$ cat config.mk
export PLATFORM = asap7
export DESIGN_NAME = riscv_branch_predictor
export DESIGN_NICKNAME = d
export VERILOG_FILES = /design/src/rtl/riscv_branch_predictor.sv
export SDC_FILE = /design/constraint.sdc
export NUM_CORES = 1
export LEC_CHECK = 0
export BUFFER_PORTS_ARGS = -buffer_cell BUFx3_ASAP7_75t_R
export CORE_MARGIN = 1
export CORE_UTILIZATION = 45
export CORNER = TC
export CTS_CLUSTER_SIZE = 30
export DETAILED_ROUTE_END_ITERATION = 7
export PLACE_DENSITY = 0.6
export SYNTH_ARGS = -nofsm -noshare
export SYNTH_HDL_FRONTEND = slang
export SYNTH_SLANG_ARGS = --single-unit
$ cat constraint.sdc
# times in ps, capacitances in fF
create_clock -name clk -period 1550 [get_ports clk]
set_input_delay 232.5 -clock clk [delete_from_list [all_inputs] [get_ports clk]]
set_output_delay 232.5 -clock clk [all_outputs]
set_load 2 [all_outputs]
$ cat src/rtl/riscv_branch_predictor.sv
// Direct-mapped BTB branch predictor: combinational lookup at fetch,
// trained from the execute stage with resolved branch/jump outcomes.
module riscv_branch_predictor #(
  parameter int unsigned XLEN     = 32,
  parameter int unsigned ENTRIES  = 16,
  parameter logic [1:0]  CTR_INIT = 2'b01
) (
  input  logic            clk,
  input  logic            reset,
  input  logic [XLEN-1:0] f_pc,
  output logic            pred_taken,
  output logic [XLEN-1:0] pred_target,
  input  logic            upd_valid,
  input  logic [XLEN-1:0] upd_pc,
  input  logic            upd_is_branch,
  input  logic            upd_is_jump,
  input  logic            upd_taken,
  input  logic [XLEN-1:0] upd_target,
  input  logic            inv_all
);

  localparam int unsigned IDX  = $clog2(ENTRIES);
  localparam int unsigned TAGW = XLEN - IDX - 2;

  logic [ENTRIES-1:0] valid_q;
  logic [ENTRIES-1:0] jump_q;
  logic [1:0]         ctr_q    [ENTRIES];
  logic [TAGW-1:0]    tag_q    [ENTRIES];
  logic [XLEN-1:0]    target_q [ENTRIES];

  // Instruction-alignment bits carry no prediction information.
  logic unused_pc_lsbs;
  assign unused_pc_lsbs = ^{f_pc[1:0], upd_pc[1:0]};

  // Lookup: reads only registered state, so it returns pre-update contents.
  logic [IDX-1:0]  f_idx;
  logic [TAGW-1:0] f_tag;
  logic            f_hit;

  assign f_idx       = f_pc[IDX+1:2];
  assign f_tag       = f_pc[XLEN-1:IDX+2];
  assign f_hit       = valid_q[f_idx] && (tag_q[f_idx] == f_tag);
  assign pred_taken  = f_hit && (jump_q[f_idx] || ctr_q[f_idx][1]);
  assign pred_target = pred_taken ? target_q[f_idx] : f_pc + XLEN'(4);

  logic [IDX-1:0]  u_idx;
  logic [TAGW-1:0] u_tag;
  logic            u_hit;
  logic            do_jump;
  logic            do_branch;
  logic            alloc;
  logic            train;
  logic            wr_target;
  logic [1:0]      ctr_next;

  // NOTE: every always_comb output gets a default first so no latch is inferred.
  always_comb begin
    u_idx     = upd_pc[IDX+1:2];
    u_tag     = upd_pc[XLEN-1:IDX+2];
    u_hit     = valid_q[u_idx] && (tag_q[u_idx] == u_tag);
    // Jumps win over the branch flag; reset and invalidate discard the update.
    do_jump   = upd_valid && upd_is_jump && !inv_all && !reset;
    do_branch = upd_valid && upd_is_branch && !upd_is_jump && !inv_all && !reset;
    alloc     = do_jump || (do_branch && !u_hit && upd_taken);
    train     = do_branch && u_hit;
    wr_target = alloc || (train && upd_taken);
    ctr_next  = ctr_q[u_idx];
    if (do_jump) begin
      ctr_next = 2'b11;
    end else if (alloc) begin
      ctr_next = 2'b10;
    end else if (upd_taken) begin
      if (ctr_q[u_idx] != 2'b11) ctr_next = ctr_q[u_idx] + 2'd1;
    end else begin
      if (ctr_q[u_idx] != 2'b00) ctr_next = ctr_q[u_idx] - 2'd1;
    end
  end

  always_ff @(posedge clk) begin
    if (reset) begin
      for (int i = 0; i < int'(ENTRIES); i++) begin
        valid_q[i] <= 1'b0;
        ctr_q[i]   <= CTR_INIT;
      end
    end else if (inv_all) begin
      valid_q <= '0;
    end else if (alloc) begin
      valid_q[u_idx] <= 1'b1;
      ctr_q[u_idx]   <= ctr_next;
    end else if (train) begin
      ctr_q[u_idx]   <= ctr_next;
    end
  end

  // NOTE: tag/target/jump storage is deliberately not reset; valid=0 masks it,
  // which lets these arrays map onto plain RAM without a clear path.
  always_ff @(posedge clk) begin
    if (alloc) begin
      tag_q[u_idx]  <= u_tag;
      jump_q[u_idx] <= do_jump;
    end
    if (wr_target) begin
      target_q[u_idx] <= upd_target;
    end
  end

endmodule
After elaboration in Yosys (flattened, before gate mapping)

Memory sizes are Yosys's and may differ from the RTL's.
Index checks and enable logic that the tools add are counted.

Flip-flop bits (word level): 32
Bits in latches: 0
Bits in writable memories: 960
Memory bits (read-only): 0
Input port bits: 103
Output and inout port bits: 33
Logic and storage cells: 74
Memories kept: 3

Add/sub/neg operators: 3
Multipliers: 0
Divide/modulo/power cells: 0
$lt $le $gt $ge: 3
Eq/ne operators: 3
Shift operators: 0
Mux-type cells: 33
Bitwise logic cells: 2
Reductions and logical operators: 25

Memories:

| memory   | depth | bits a word | rd ports | clocked after Yosys merged registers in | write ports | RTL line | text |
|---|---|---|---|---|---|---|---|
| target_q | 16    | 32          | 1        | 0                                       | 1           | 29       | `logic [XLEN-1:0] target_q [ENTRIES];` |
| tag_q    | 16    | 26          | 2        | 0                                       | 1           | 28       | `logic [TAGW-1:0] tag_q [ENTRIES];` |
| ctr_q    | 16    | 2           | 2        | 0                                       | 16          | 27       | `logic [1:0] ctr_q [ENTRIES];` |

Operators with widths:

| kind                                                                   | count |
|---|---|
| 26-bit == test                                                         | 2 |
| 32-bit by 3-bit adder with 32-bit output (second input constant)       | 1 |
| 32-bit two-way mux                                                     | 1 |
| 1-bit two-way mux                                                      | 19 |
| 16-bit bitwise mux                                                     | 1 |
| 16-bit bitwise OR                                                      | 1 |
| 1-bit logical AND                                                      | 15 |
| 2-bit two-way mux                                                      | 7 |
| 1-bit binary-select mux with 4-bit select                              | 3 |
| 4-bit by 5-bit < comparator with 1-bit output (second input constant)  | 2 |
| 1-bit demux with 4-bit select                                          | 1 |
| 4-bit by 1-bit >= comparator with 1-bit output (second input constant) | 1 |
| 1-bit zero test                                                        | 4 |
| 4-bit two-way mux                                                      | 1 |
| 2-bit OR reduction                                                     | 2 |
| 1-bit logical OR                                                       | 3 |
| 2-bit by 1-bit adder with 2-bit output (second input constant)         | 1 |
| 2-bit inequality test (second input constant)                          | 1 |
| 2-bit nonzero test                                                     | 1 |
| 2-bit by 1-bit subtractor with 2-bit output (second input constant)    | 1 |
| 1-bit bitwise OR                                                       | 1 |

Longest topological paths before layout

Gate-level depths: netlist of the first run.

Depth in word-level cells: 14
Gate-level depth with buffers: 17
Gate-level depth less buffers: 10

Worst setup path before layout of the first run

OpenSTA, ideal clock, no wires.

Path kind: in2out
Start: input f_pc[3]
End: output pred_target[12]
Arrival time: 675.0 ps
Required time: 1317.5 ps
Slack: 642.5 ps
Stages on the path: 15
Path buffers: 6
Cell sequence: BUFx3 > BUFx3 > BUFx2 > BUFx2 > NOR2x1 > AO21x1 > AO222x2 > AOI22x1 > OA22x2 > AND5x1 > AND4x1 > BUFx2 > BUFx2 > NOR2x1 > AO21x1

Word-level cells in the longest chain between the ends: 5
Elaborated cells on any way between the ends: 13
Those cells by class: 1 x add/sub; 1 x eq/ne; 5 x mux; 3 x reduce/logical; 3 x memory

RTL lines:

| item                                                  | RTL line | text |
|---|---|---|
| start, declared                                       | 10       | `input logic [XLEN-1:0] f_pc,` |
| memory read 16 x 26 bit (tied with other cells)       | n/a      |  |
| 26-bit == test (tied with other cells)                | 42       | `assign f_hit = valid_q[f_idx] && (tag_q[f_idx] == f_tag);` |
| 1-bit logical AND or 1-bit logical OR (tied branches) | 42, 43   |  |
| 1-bit logical AND                                     | 43       | `assign pred_taken = f_hit && (jump_q[f_idx] \|\| ctr_q[f_idx][1]);` |
| 32-bit two-way mux *                                  | 44       | `assign pred_target = pred_taken ? target_q[f_idx] : f_pc + XLEN'(4);` |
| end, declared                                         | 12       | `output logic [XLEN-1:0] pred_target,` |

Every way passes the cells marked *; elsewhere a longest branch is shown, timed or not. The select of a mux whose other input is x is not followed.

Worst setup path in the final report of the first run

Start: input f_pc[2]
End: output pred_target[5]

Same word-level chain as after synthesis.

==> results of run 1 <==
## logic make-up (layout without fill, tap and decap cells)
| kind of cell | after synthesis | count (layout) | synth area share |
|---|---|---|---|
| compound gates | 2582 | 2582 | 0.305 |
| buf+inv | 1404 | 773 | 0.0959 |
| flops | 992 | 992 | 0.300 |
| xor+xnor | 63 | 63 | 0.0105 |
| fa+ha+maj | 2 | 2 | 0.000272 |
| simple gates | 3056 | 3056 | 0.288 |
## final cells by class
cell class	count	area, µm²	share of cell area
clock inverter	19	3.53	0.00367
tap	428	12.5	0.0130
sequential	992	289	0.301
multi-input combinational	5703	582	0.605
timing repair buffer	264	26.6	0.0277
clock buffer	87	30.7	0.0319
inverter	403	17.8	0.0185
## power breakdown
| part | switching (mW) | internal, mW |
|---|---|---|
| sequential | 0.0473 | 0.872 |
| combinational | 0.202 | 0.195 |
| clock | 0.309 | 0.450 |
## path summary, 6_finish.rpt
kind,to,depth (start not counted),startpoint,slack (ps)
hold / removal,jump_q[11]$_DFFE_PP_,1,jump_q[11]$_DFFE_PP_,53
hold reg to reg,jump_q[11]$_DFFE_PP_,1,jump_q[11]$_DFFE_PP_,53
setup / recovery,pred_target[5],13,f_pc[2],320
setup reg to reg,tag_q[9][21]$_DFFE_PP_,12,tag_q[10][3]$_DFFE_PP_,786
## per-layer routing
metal  global-route usage  wire [µm]
M4                 0.0516       5110
M2                  0.362      10800
M7               0.000876         20
M5                 0.0411       1400
M6               0.000106         21
M3                  0.338      16100
## metrics by stage
| step | setup slack [ps] | util | hold slack, ps | total power [mW] |
|---|---|---|---|---|
| after floorplan | 643 | - | 50.5 | 1.28 |
| after global placement | 332 | 0.434 | 51.9 | 1.33 |
| after detailed placement | 330 | 0.434 | 52.3 | 1.33 |
| after CTS | 328 | 0.450 | 52.9 | 2.07 |
| after global routing | 313 | 0.451 | 54.5 | 2.11 |
| final | 320 | 0.451 | 52.8 | 2.08 |
## flip-flops by register name, indices dropped and copies added, names as in the netlist
signal / count
ctr_q: 32
jump_q: 16
tag_q: 416
target_q: 512
valid_q: 16
## Yosys cell counts, types with 21 or more instances
cell type,instances
DFFHQNx1_ASAP7_75t_R,992
AO21x1_ASAP7_75t_R,970
BUFx2_ASAP7_75t_R,930
NOR2x1_ASAP7_75t_R,682
AND3x1_ASAP7_75t_R,618
NAND2x1_ASAP7_75t_R,469
OR4x1_ASAP7_75t_R,463
OR3x1_ASAP7_75t_R,435
OA21x2_ASAP7_75t_R,406
INVx1_ASAP7_75t_R,401
AO221x1_ASAP7_75t_R,356
OA211x2_ASAP7_75t_R,339
AND2x2_ASAP7_75t_R,249
AOI21x1_ASAP7_75t_R,123
OA222x2_ASAP7_75t_R,95
OAI21x1_ASAP7_75t_R,59
BUFx3_ASAP7_75t_R,57
OA22x2_ASAP7_75t_R,50
XNOR2x2_ASAP7_75t_R,48
AND4x1_ASAP7_75t_R,44
AOI211x1_ASAP7_75t_R,41
OR2x2_ASAP7_75t_R,31
AOI22x1_ASAP7_75t_R,24
OAI22x1_ASAP7_75t_R,22
AND5x1_ASAP7_75t_R,21
AOI221x1_ASAP7_75t_R,21
## worst max-delay path, stage by stage
cell	delay, ps
BUFx4_ASAP7_75t_R	41
BUFx3_ASAP7_75t_R	52
AND2x2_ASAP7_75t_R	99
AND2x2_ASAP7_75t_R	52
OR4x1_ASAP7_75t_R	36
AO22x1_ASAP7_75t_R	39
XOR2x2_ASAP7_75t_R	31
OR5x1_ASAP7_75t_R	56
OR5x1_ASAP7_75t_R	52
OR5x1_ASAP7_75t_R	108
OA211x2_ASAP7_75t_R	80
AO221x1_ASAP7_75t_R	37
BUFx3_ASAP7_75t_R	24
==> summary.md, run 1 <==
The run finished, with violations left. The checks that failed: max-slew violations. The share of cells above drive strength 1 is 0.223. Across the VDD grid, the largest voltage drop is 1.84 mV. The initial cell density of the core is 0.452, and the number of maximum-capacitance violations is 0.

For this run, design rule violations remaining after detail routing come to 0. The floorplan die area was 2330 µm². Once the clock tree was built, the setup fixing pass inserted 0 buffers.

The detail-routed net length per standard cell works out to 4.23 µm. The total overflow left after global routing is 0. By area the synthesized netlist is led by DFFHQNx1_ASAP7_75t_R 30%, AO21x1_ASAP7_75t_R 8.8%, BUFx2_ASAP7_75t_R 7.0%, NOR2x1_ASAP7_75t_R 6.2%, AND3x1_ASAP7_75t_R 5.6%. For the area of the core region, the log shows 2130 µm².

The detail route stage leaves a number of antenna-violating nets equal to 0. Portion of synthesized cell area occupied by the leading cell type: 0.300. In this run the clock root is driven by a BUFx16f_ASAP7_75t_R. In this run, synthesis produced a sequential element count of 992.

In this run the worst path has a maximum fanout of 45. TritonCTS built the clock tree. In this run the cell area measured after placement is 927 µm². The tools report the cell count after placement as 7787. The buffer levels on the longest clock path came out at 3.

The required time of the critical path was 1318 ps; the die boundary width was 48.3 µm. The run gives 0 as the hold violation count in the final report. Setup repair after global routing left no endpoint under its margin. The arrival time of the worst setup path came out at 998 ps. The worst slew margin relative to its limit is -0.399, and the number of cells upsized or downsized after cts is 0. Counting the buffers created by CTS gives 57. The logs give 33400 µm for the sum of routed wire length over all layers and 7524 for the total number of nets in the final design. Fmax: 813 MHz. The signed area change from the synthesized netlist to the final layout was -0.129%. In this run, the number of DRC markers left after iteration 0 of detailed routing was 3153.

The most used flip-flop cell after synthesis is DFFHQNx1_ASAP7_75t_R. The run gives 0.597 as the placer's final routability congestion estimate. The synthesized instance count is 8099.

The number of antenna diodes in the final layout is 0. Summed over all failing endpoints, the final setup total negative slack is 0 ps. The initialized floorplan defines 171 standard-cell rows. The global-route total usage across every layer came out at 0.163. The run gives 122 as the count of final max-slew check failures.

The min-delay analysis places its worst path in the category register to register. The clock-pin slew on the worst setup and hold paths came out at 16 ps. Count of hold-fix buffers inserted at cts: 0. The largest total area in the synthesized netlist belongs to DFFHQNx1_ASAP7_75t_R. The cell area after synthesis came out at 964 µm². In the layout the commonest cells are 992 x DFFHQNx1_ASAP7_75t_R, 970 x AO21x1_ASAP7_75t_R, 682 x NOR2x1_ASAP7_75t_R. The first global-routing pass estimated 45900 µm of wire. Excluding fillers, the count of instances in the completed layout stands at 7896. The leakage power total is 865 nW, and the slew at the pin closest to its max-slew limit is 448 ps.

The HPWL after detailed placement was 18400 µm. In this run the vertical extent of the chip is 48.3 µm. The detail-routed via count per cell is 10.4, and the number of primary I/O pins is 136. The clock network latency to the later pin of the worst-skew pair is 109 ps. The tools report the via count of the first global-routing pass as 68700. For this run, the detailed router's first-pass iteration total came to 6.

Detailed routing inserted a total of 82000 vias. The count of buffers added on input and output ports is 133. The fill cell total of the finished layout was 10600. Entering global routing, the biggest net connects 183 pins. Summing all non-filler instances in the final layout gives an area of 963 µm². For the number of H-tree levels, the log shows 2. The number of nets in the synthesized netlist is 8202. The number of warnings printed during yosys synthesis was 1. Setup violations remaining at the end of the flow were counted as 0.

Dividing the synthesized area by the synthesized cell count gives 0.119 µm². The tools report the category of the worst setup path launch point as a primary input. After synthesis, the netlist uses 46 different library cells. The async set or reset register ratio after synthesis is 0. The routed design could run at a clock period as short as 1230 ps.

Type of the setup path with the least slack: primary input to primary output. The portion of the clock cycle consumed by the worst path in the final layout works out to 0.794. For this design, the sink count on the clock tree is 992. The run gives 0.300 as the sequential fraction of the synthesis area. STA classifies the critical path endpoint as a primary output. Dividing total power by cell area gives a power density of 2160 nW/µm².

Leaving out fill and tap cells, the most frequent cell in the layout is DFFHQNx1_ASAP7_75t_R. On the final layout, the worst clock skew is 17.1 ps.
(Power assumes the default switching activity.)
==> run 2, diff against run 1 <==
--- a/config.mk
+++ b/config.mk
@@ -5,6 +5,7 @@
 export SDC_FILE = /design/constraint.sdc
 export NUM_CORES = 1
 export LEC_CHECK = 0
+export ABC_AREA = 1
 export BUFFER_PORTS_ARGS = -buffer_cell BUFx3_ASAP7_75t_R
 export CORE_MARGIN = 1
 export CORE_UTILIZATION = 45
==> constraint.sdc (replaced) <==
# times in ps, capacitances in fF
create_clock -name clk -period 1260 [get_ports clk]
set_input_delay 189 -clock clk [delete_from_list [all_inputs] [get_ports clk]]
set_output_delay 189 -clock clk [all_outputs]
set_load 2 [all_outputs]
==> run 2 against run 1 <==
The run now ends clean. Area after synthesis fell by 16%. Wire length fell by 34%. Clock skew rose by 2.9 ps. Cell count fell by 12%. Total power rose by 18%. Clock-buffer cell count rose by 8. Sequential power rose by 34%. Register-to-register slack got worse by 160 ps. Sequential share of layout area rose by 4.9 points. Clock power fell by 3.3%. Critical path depth rose by 6. Critical endpoint is now pred_target[17]. Largest cell class unchanged. Largest power group unchanged.
==> summary.md, run 2 <==
The run finished with clean final reports. The via count of the first global-routing pass is 49300 (-28%). The cell area after synthesis came out at 810 µm² (-16%). The number of primary I/O pins came out at 136 (unchanged). The tools report the number of buffers created by CTS as 56 (-1.8%). In the layout the commonest cells are 1496 x NOR2x1_ASAP7_75t_R, 992 x DFFHQNx1_ASAP7_75t_R, 966 x AO21x1_ASAP7_75t_R.

The arrival time of the worst setup path came out at 887 ps (-111 ps). The fill cell total of the finished layout is 9058 (-14%). For the maximum resistive drop on vdd, the log shows 1.45 mV (-21%). Floorplan die area: 1970 µm² (-15%). The synthesized instance count is 6703 (-17%). The category of the worst setup path launch point is a primary input. The async set or reset register ratio after synthesis works out to 0 (unchanged). For the number of warnings printed during yosys synthesis, the log shows 1 (unchanged). The compound-gate portion of the synthesized area is 0.305 (about the same).

The tools report the required time of the critical path as 1071 ps (-246 ps). The antenna diode instance count is 0 (unchanged). For the end-of-flow core utilization, the log shows 0.464 (+0.0125). The worst-path cell with the longest stage delay is NOR2x1_ASAP7_75t_R.

Detail-routed net length per standard cell: 3.17 µm (-25%). The final critical-path required period works out to 1076 ps. The post-synthesis xor/xnor area fraction was 0.0103 (-0.000174); the fmax was 930 MHz. The logs give 0 (unchanged) for the number of maximum-capacitance violations and 42 (-8.7%) for the count of distinct cell types in the synthesized netlist.

Global-route total usage across every layer: 0.130 (-0.0327). For the HPWL after detailed placement, the log shows 13300 µm (-27%). The share of cells above drive strength 1 was 0.144 (-0.0786). Among all cell types in the netlist, the one instantiated most often is NOR2x1_ASAP7_75t_R. The buffers plus inverters on the worst setup path was 6 (+3); the count of final max-slew check failures was 0 (-100%). For the sequential fraction of the synthesis area, the log shows 0.357 (+0.0568). For the placer's final routability congestion estimate, the log shows 0.579 (-2.9%).

The clock-pin slew on the worst setup and hold paths was 17 ps (about the same). For the worst slew margin relative to its limit, the log shows 0.0675 (+0.467). The tools report the total number of nets in the final design as 6578 (-13%). The run gives 4 (-2) as the total iterations of the first detailed-routing run.

Largest driver fanout on the critical path: 55 (+22%). The arithmetic-cell share of the synthesized area counting full adders, half adders and majority gates is 0.000324 (+0.0000516). By count the netlist is led by 1496 x NOR2x1_ASAP7_75t_R, 992 x DFFHQNx1_ASAP7_75t_R, 966 x AO21x1_ASAP7_75t_R. The logs give 0 (unchanged) for the count of hold-fix buffers inserted at cts and 0 (unchanged) for the remaining antenna violation count. The final-report setup violation count is 0 (unchanged), and the number of buffers added for setup after CTS is 0 (unchanged).

The via count of the routed design came out at 57200 (-30%). The cell sitting at the root of the clock tree is a BUFx8_ASAP7_75t_R. The slew at the pin closest to its max-slew limit was 298 ps (-149 ps); the first-pass GRT wire length was 31200 µm (-32%). Leaving out fill and tap cells, the most frequent cell in the layout is NOR2x1_ASAP7_75t_R. Register bit total from synthesis: 992 (unchanged). Clock network latency to the later pin of the worst-skew pair: 123 ps (+14 ps). The critical path is of the primary input to primary output type. The largest stage delay on the critical path was 91 ps (-18 ps); the minimum setup slack in the final design was 184 ps (-135 ps).

Area of the core region: 1790 µm² (-16%). The die boundary width is 44.4 µm (-8.0%), and the hold violation count in the final report is 0 (unchanged). The number of DRC violations after detailed-routing iteration 0 is 1125 (-64%). Critical path capture point type: a primary output. The vertical die dimension was 44.4 µm (-8.0%). The setup TNS was 0 ps (unchanged). The register containing the most flip-flops in the final layout was target_q. For the overall overflow remaining after global route, the log shows 0 (unchanged). For the count of standard-cell rows, the log shows 156 (-8.8%). TritonCTS built the clock tree.

In the synthesized netlist the dominant register cell turns out to be DFFHQNx1_ASAP7_75t_R. The largest registers in the layout are target_q x512, tag_q x416, ctr_q x32. The biggest area contributor in the post-synthesis netlist is DFFHQNx1_ASAP7_75t_R.

Number of flip-flops in the largest register: 512 (unchanged). The simple-gate share of the synthesized area came out at 0.238 (-0.0501). The critical path goes through BUFx3 -> INVx3 -> NOR2x1 -> BUFx6f -> AO22x1 -> OA21x2 -> OR3x1 -> NAND2x1 -> OAI21x1 -> NOR2x1 -> NAND2x1 -> NOR2x1 -> INVx1 -> NOR2x1 -> BUFx3 -> NAND2x2 -> NAND2x1 -> NAND2x1 -> BUFx3.

The detail-routed via count per cell was 8.28 (-20%). Pre-CTS setup slack: 206 ps (-124 ps). The portion of the clock cycle consumed by the worst path in the final layout was 0.854. The post-route DRC violation count was 0 (unchanged).

The path class of the tightest hold or removal check is register to register. The tools report the pin count of the biggest net entering global routing as 126 (-31%). The signed area change from the synthesized netlist to the final layout was 2.13%; the synthesized area per cell was 0.121 µm² (+1.6%). The portion of synthesized cell area occupied by the leading cell type is 0.357 (+0.0568), and the buffer levels on the longest clock path is 3 (unchanged). The combinational family with the most area after synthesis is compound AO/OA/AOI/OAI gates. The cell family contributing the most delay on the critical path is simple AND/OR/NAND/NOR gates.

The number of buffer cells added on primary ports was 133 (unchanged); the number of sinks on the clock net was 992 (unchanged). For the number of cells upsized or downsized after cts, the log shows 0 (unchanged). The tools report the number of H-tree levels as 2 (unchanged). Sorting the synthesized cells by area gives the leading types as DFFHQNx1_ASAP7_75t_R 36%, NOR2x1_ASAP7_75t_R 16%, AO21x1_ASAP7_75t_R 10%, OAI21x1_ASAP7_75t_R 5.1%, AOI21x1_ASAP7_75t_R 4.1%.

The tools report the sum of routed wire length over all layers as 21900 µm (-34%). The number of nets in the synthesized netlist was 6806 (-17%); the worst setup skew after layout was 20.0 ps (+2.88 ps). The worst-case hold slack is 51.6 ps (-1.23 ps). The initial cell density of the core is 0.454 (+0.00224), and the power density normalized to cell area is 2970 nW/µm² (+38%). The leakage power total came out at 706 nW (-18%).

Setup repair after global routing left no endpoint under its margin.
-- run 2: changes by cell type after synthesis, moves of 296 or more --
| cell | before | now |
|---|---|---|
| AND3x1_ASAP7_75t_R | 618 | 32 |
| AO221x1_ASAP7_75t_R | 356 | 14 |
| BUFx2_ASAP7_75t_R | 930 | 376 |
| NOR2x1_ASAP7_75t_R | 682 | 1496 |
| OAI21x1_ASAP7_75t_R | 59 | 355 |
| OR3x1_ASAP7_75t_R | 435 | 94 |
| OR4x1_ASAP7_75t_R | 463 | 5 |
-- run 2: cell families after synthesis --
kind of cell               after synthesis
buffers and inverters                 1195
DFF                                    992
AOI/OAI and AO/OA                     2320
and+or+nand+nor                       2142
xor gates and xnor gates                52
adders and majority gates                2
-- run 2: final cells by class --
| cell class | count | area [µm²] | share of cell area |
|---|---|---|---|
| multi-input cells | 4516 | 449 | 0.542 |
| flip-flops and latches | 992 | 289 | 0.350 |
| well taps | 391 | 11.4 | 0.0138 |
| clock inverters | 8 | 1.71 | 0.00206 |
| inverters | 672 | 29.9 | 0.0361 |
| repair buffers | 237 | 23.3 | 0.0282 |
| clock buffers | 95 | 23.1 | 0.0279 |
-- run 2: worst register-to-register path, stage delays in order (launching register included) --
cell	delay, ps
DFFHQNx1_ASAP7_75t_R	49
INVx1_ASAP7_75t_R	19
NAND2x1_ASAP7_75t_R	16
INVx1_ASAP7_75t_R	17
OAI21x1_ASAP7_75t_R	12
AOI21x1_ASAP7_75t_R	20
NOR2x1_ASAP7_75t_R	24
NAND3x1_ASAP7_75t_R	34
NAND2x1_ASAP7_75t_R	20
NOR2x1_ASAP7_75t_R	15
NAND2x1_ASAP7_75t_R	14
NOR2x1_ASAP7_75t_R	17
NAND2x1_ASAP7_75t_R	20
OAI21x1_ASAP7_75t_R	29
NAND2x2_ASAP7_75t_R	50
BUFx6f_ASAP7_75t_R	55
NAND2x2_ASAP7_75t_R	66
BUFx3_ASAP7_75t_R	91
NOR2x1_ASAP7_75t_R	28
AO21x1_ASAP7_75t_R	28
-- run 2: report_power, final --
group | total, mW | switching, mW | internal [mW]
combinational | 0.496 | 0.256 | 0.240
clock | 0.734 | 0.349 | 0.386
sequential | 1.23 | 0.0839 | 1.14
total | 2.46 | 0.688 | 1.77
-- run 2: path summary, 6_finish.rpt --
path / from / endpoint / slack [ps] / depth (start not counted)
worst max register to register: tag_q[7][20]$_DFFE_PP_ / tag_q[3][6]$_DFFE_PP_ / 624 / 19
worst min-delay path: jump_q[9]$_DFFE_PP_ / jump_q[9]$_DFFE_PP_ / 52 / 1
worst max-delay path: f_pc[3] / pred_target[17] / 184 / 19
worst min register to register: jump_q[9]$_DFFE_PP_ / jump_q[9]$_DFFE_PP_ / 52 / 1
-- run 2: layer usage --
layer / GRT usage / routed length (µm) / vias up
M5: 0.0153 / 353 / 2
M7: 0 / 0 / -
M1: - / - / 21600
M2: 0.314 / 8670 / 32500
M3: 0.279 / 11000 / 2948
M4: 0.0214 / 1910 / 221
M6: 0 / 3 / 0
-- run 2: metrics by stage --
stage,area (µm²),power (mW),std cells
after global routing,828,2.52,6911
after CTS,827,2.46,6910
after floorplan,810,1.68,6703
final,828,2.46,6911
after detailed placement,803,1.75,6807
after global placement,803,1.75,6807
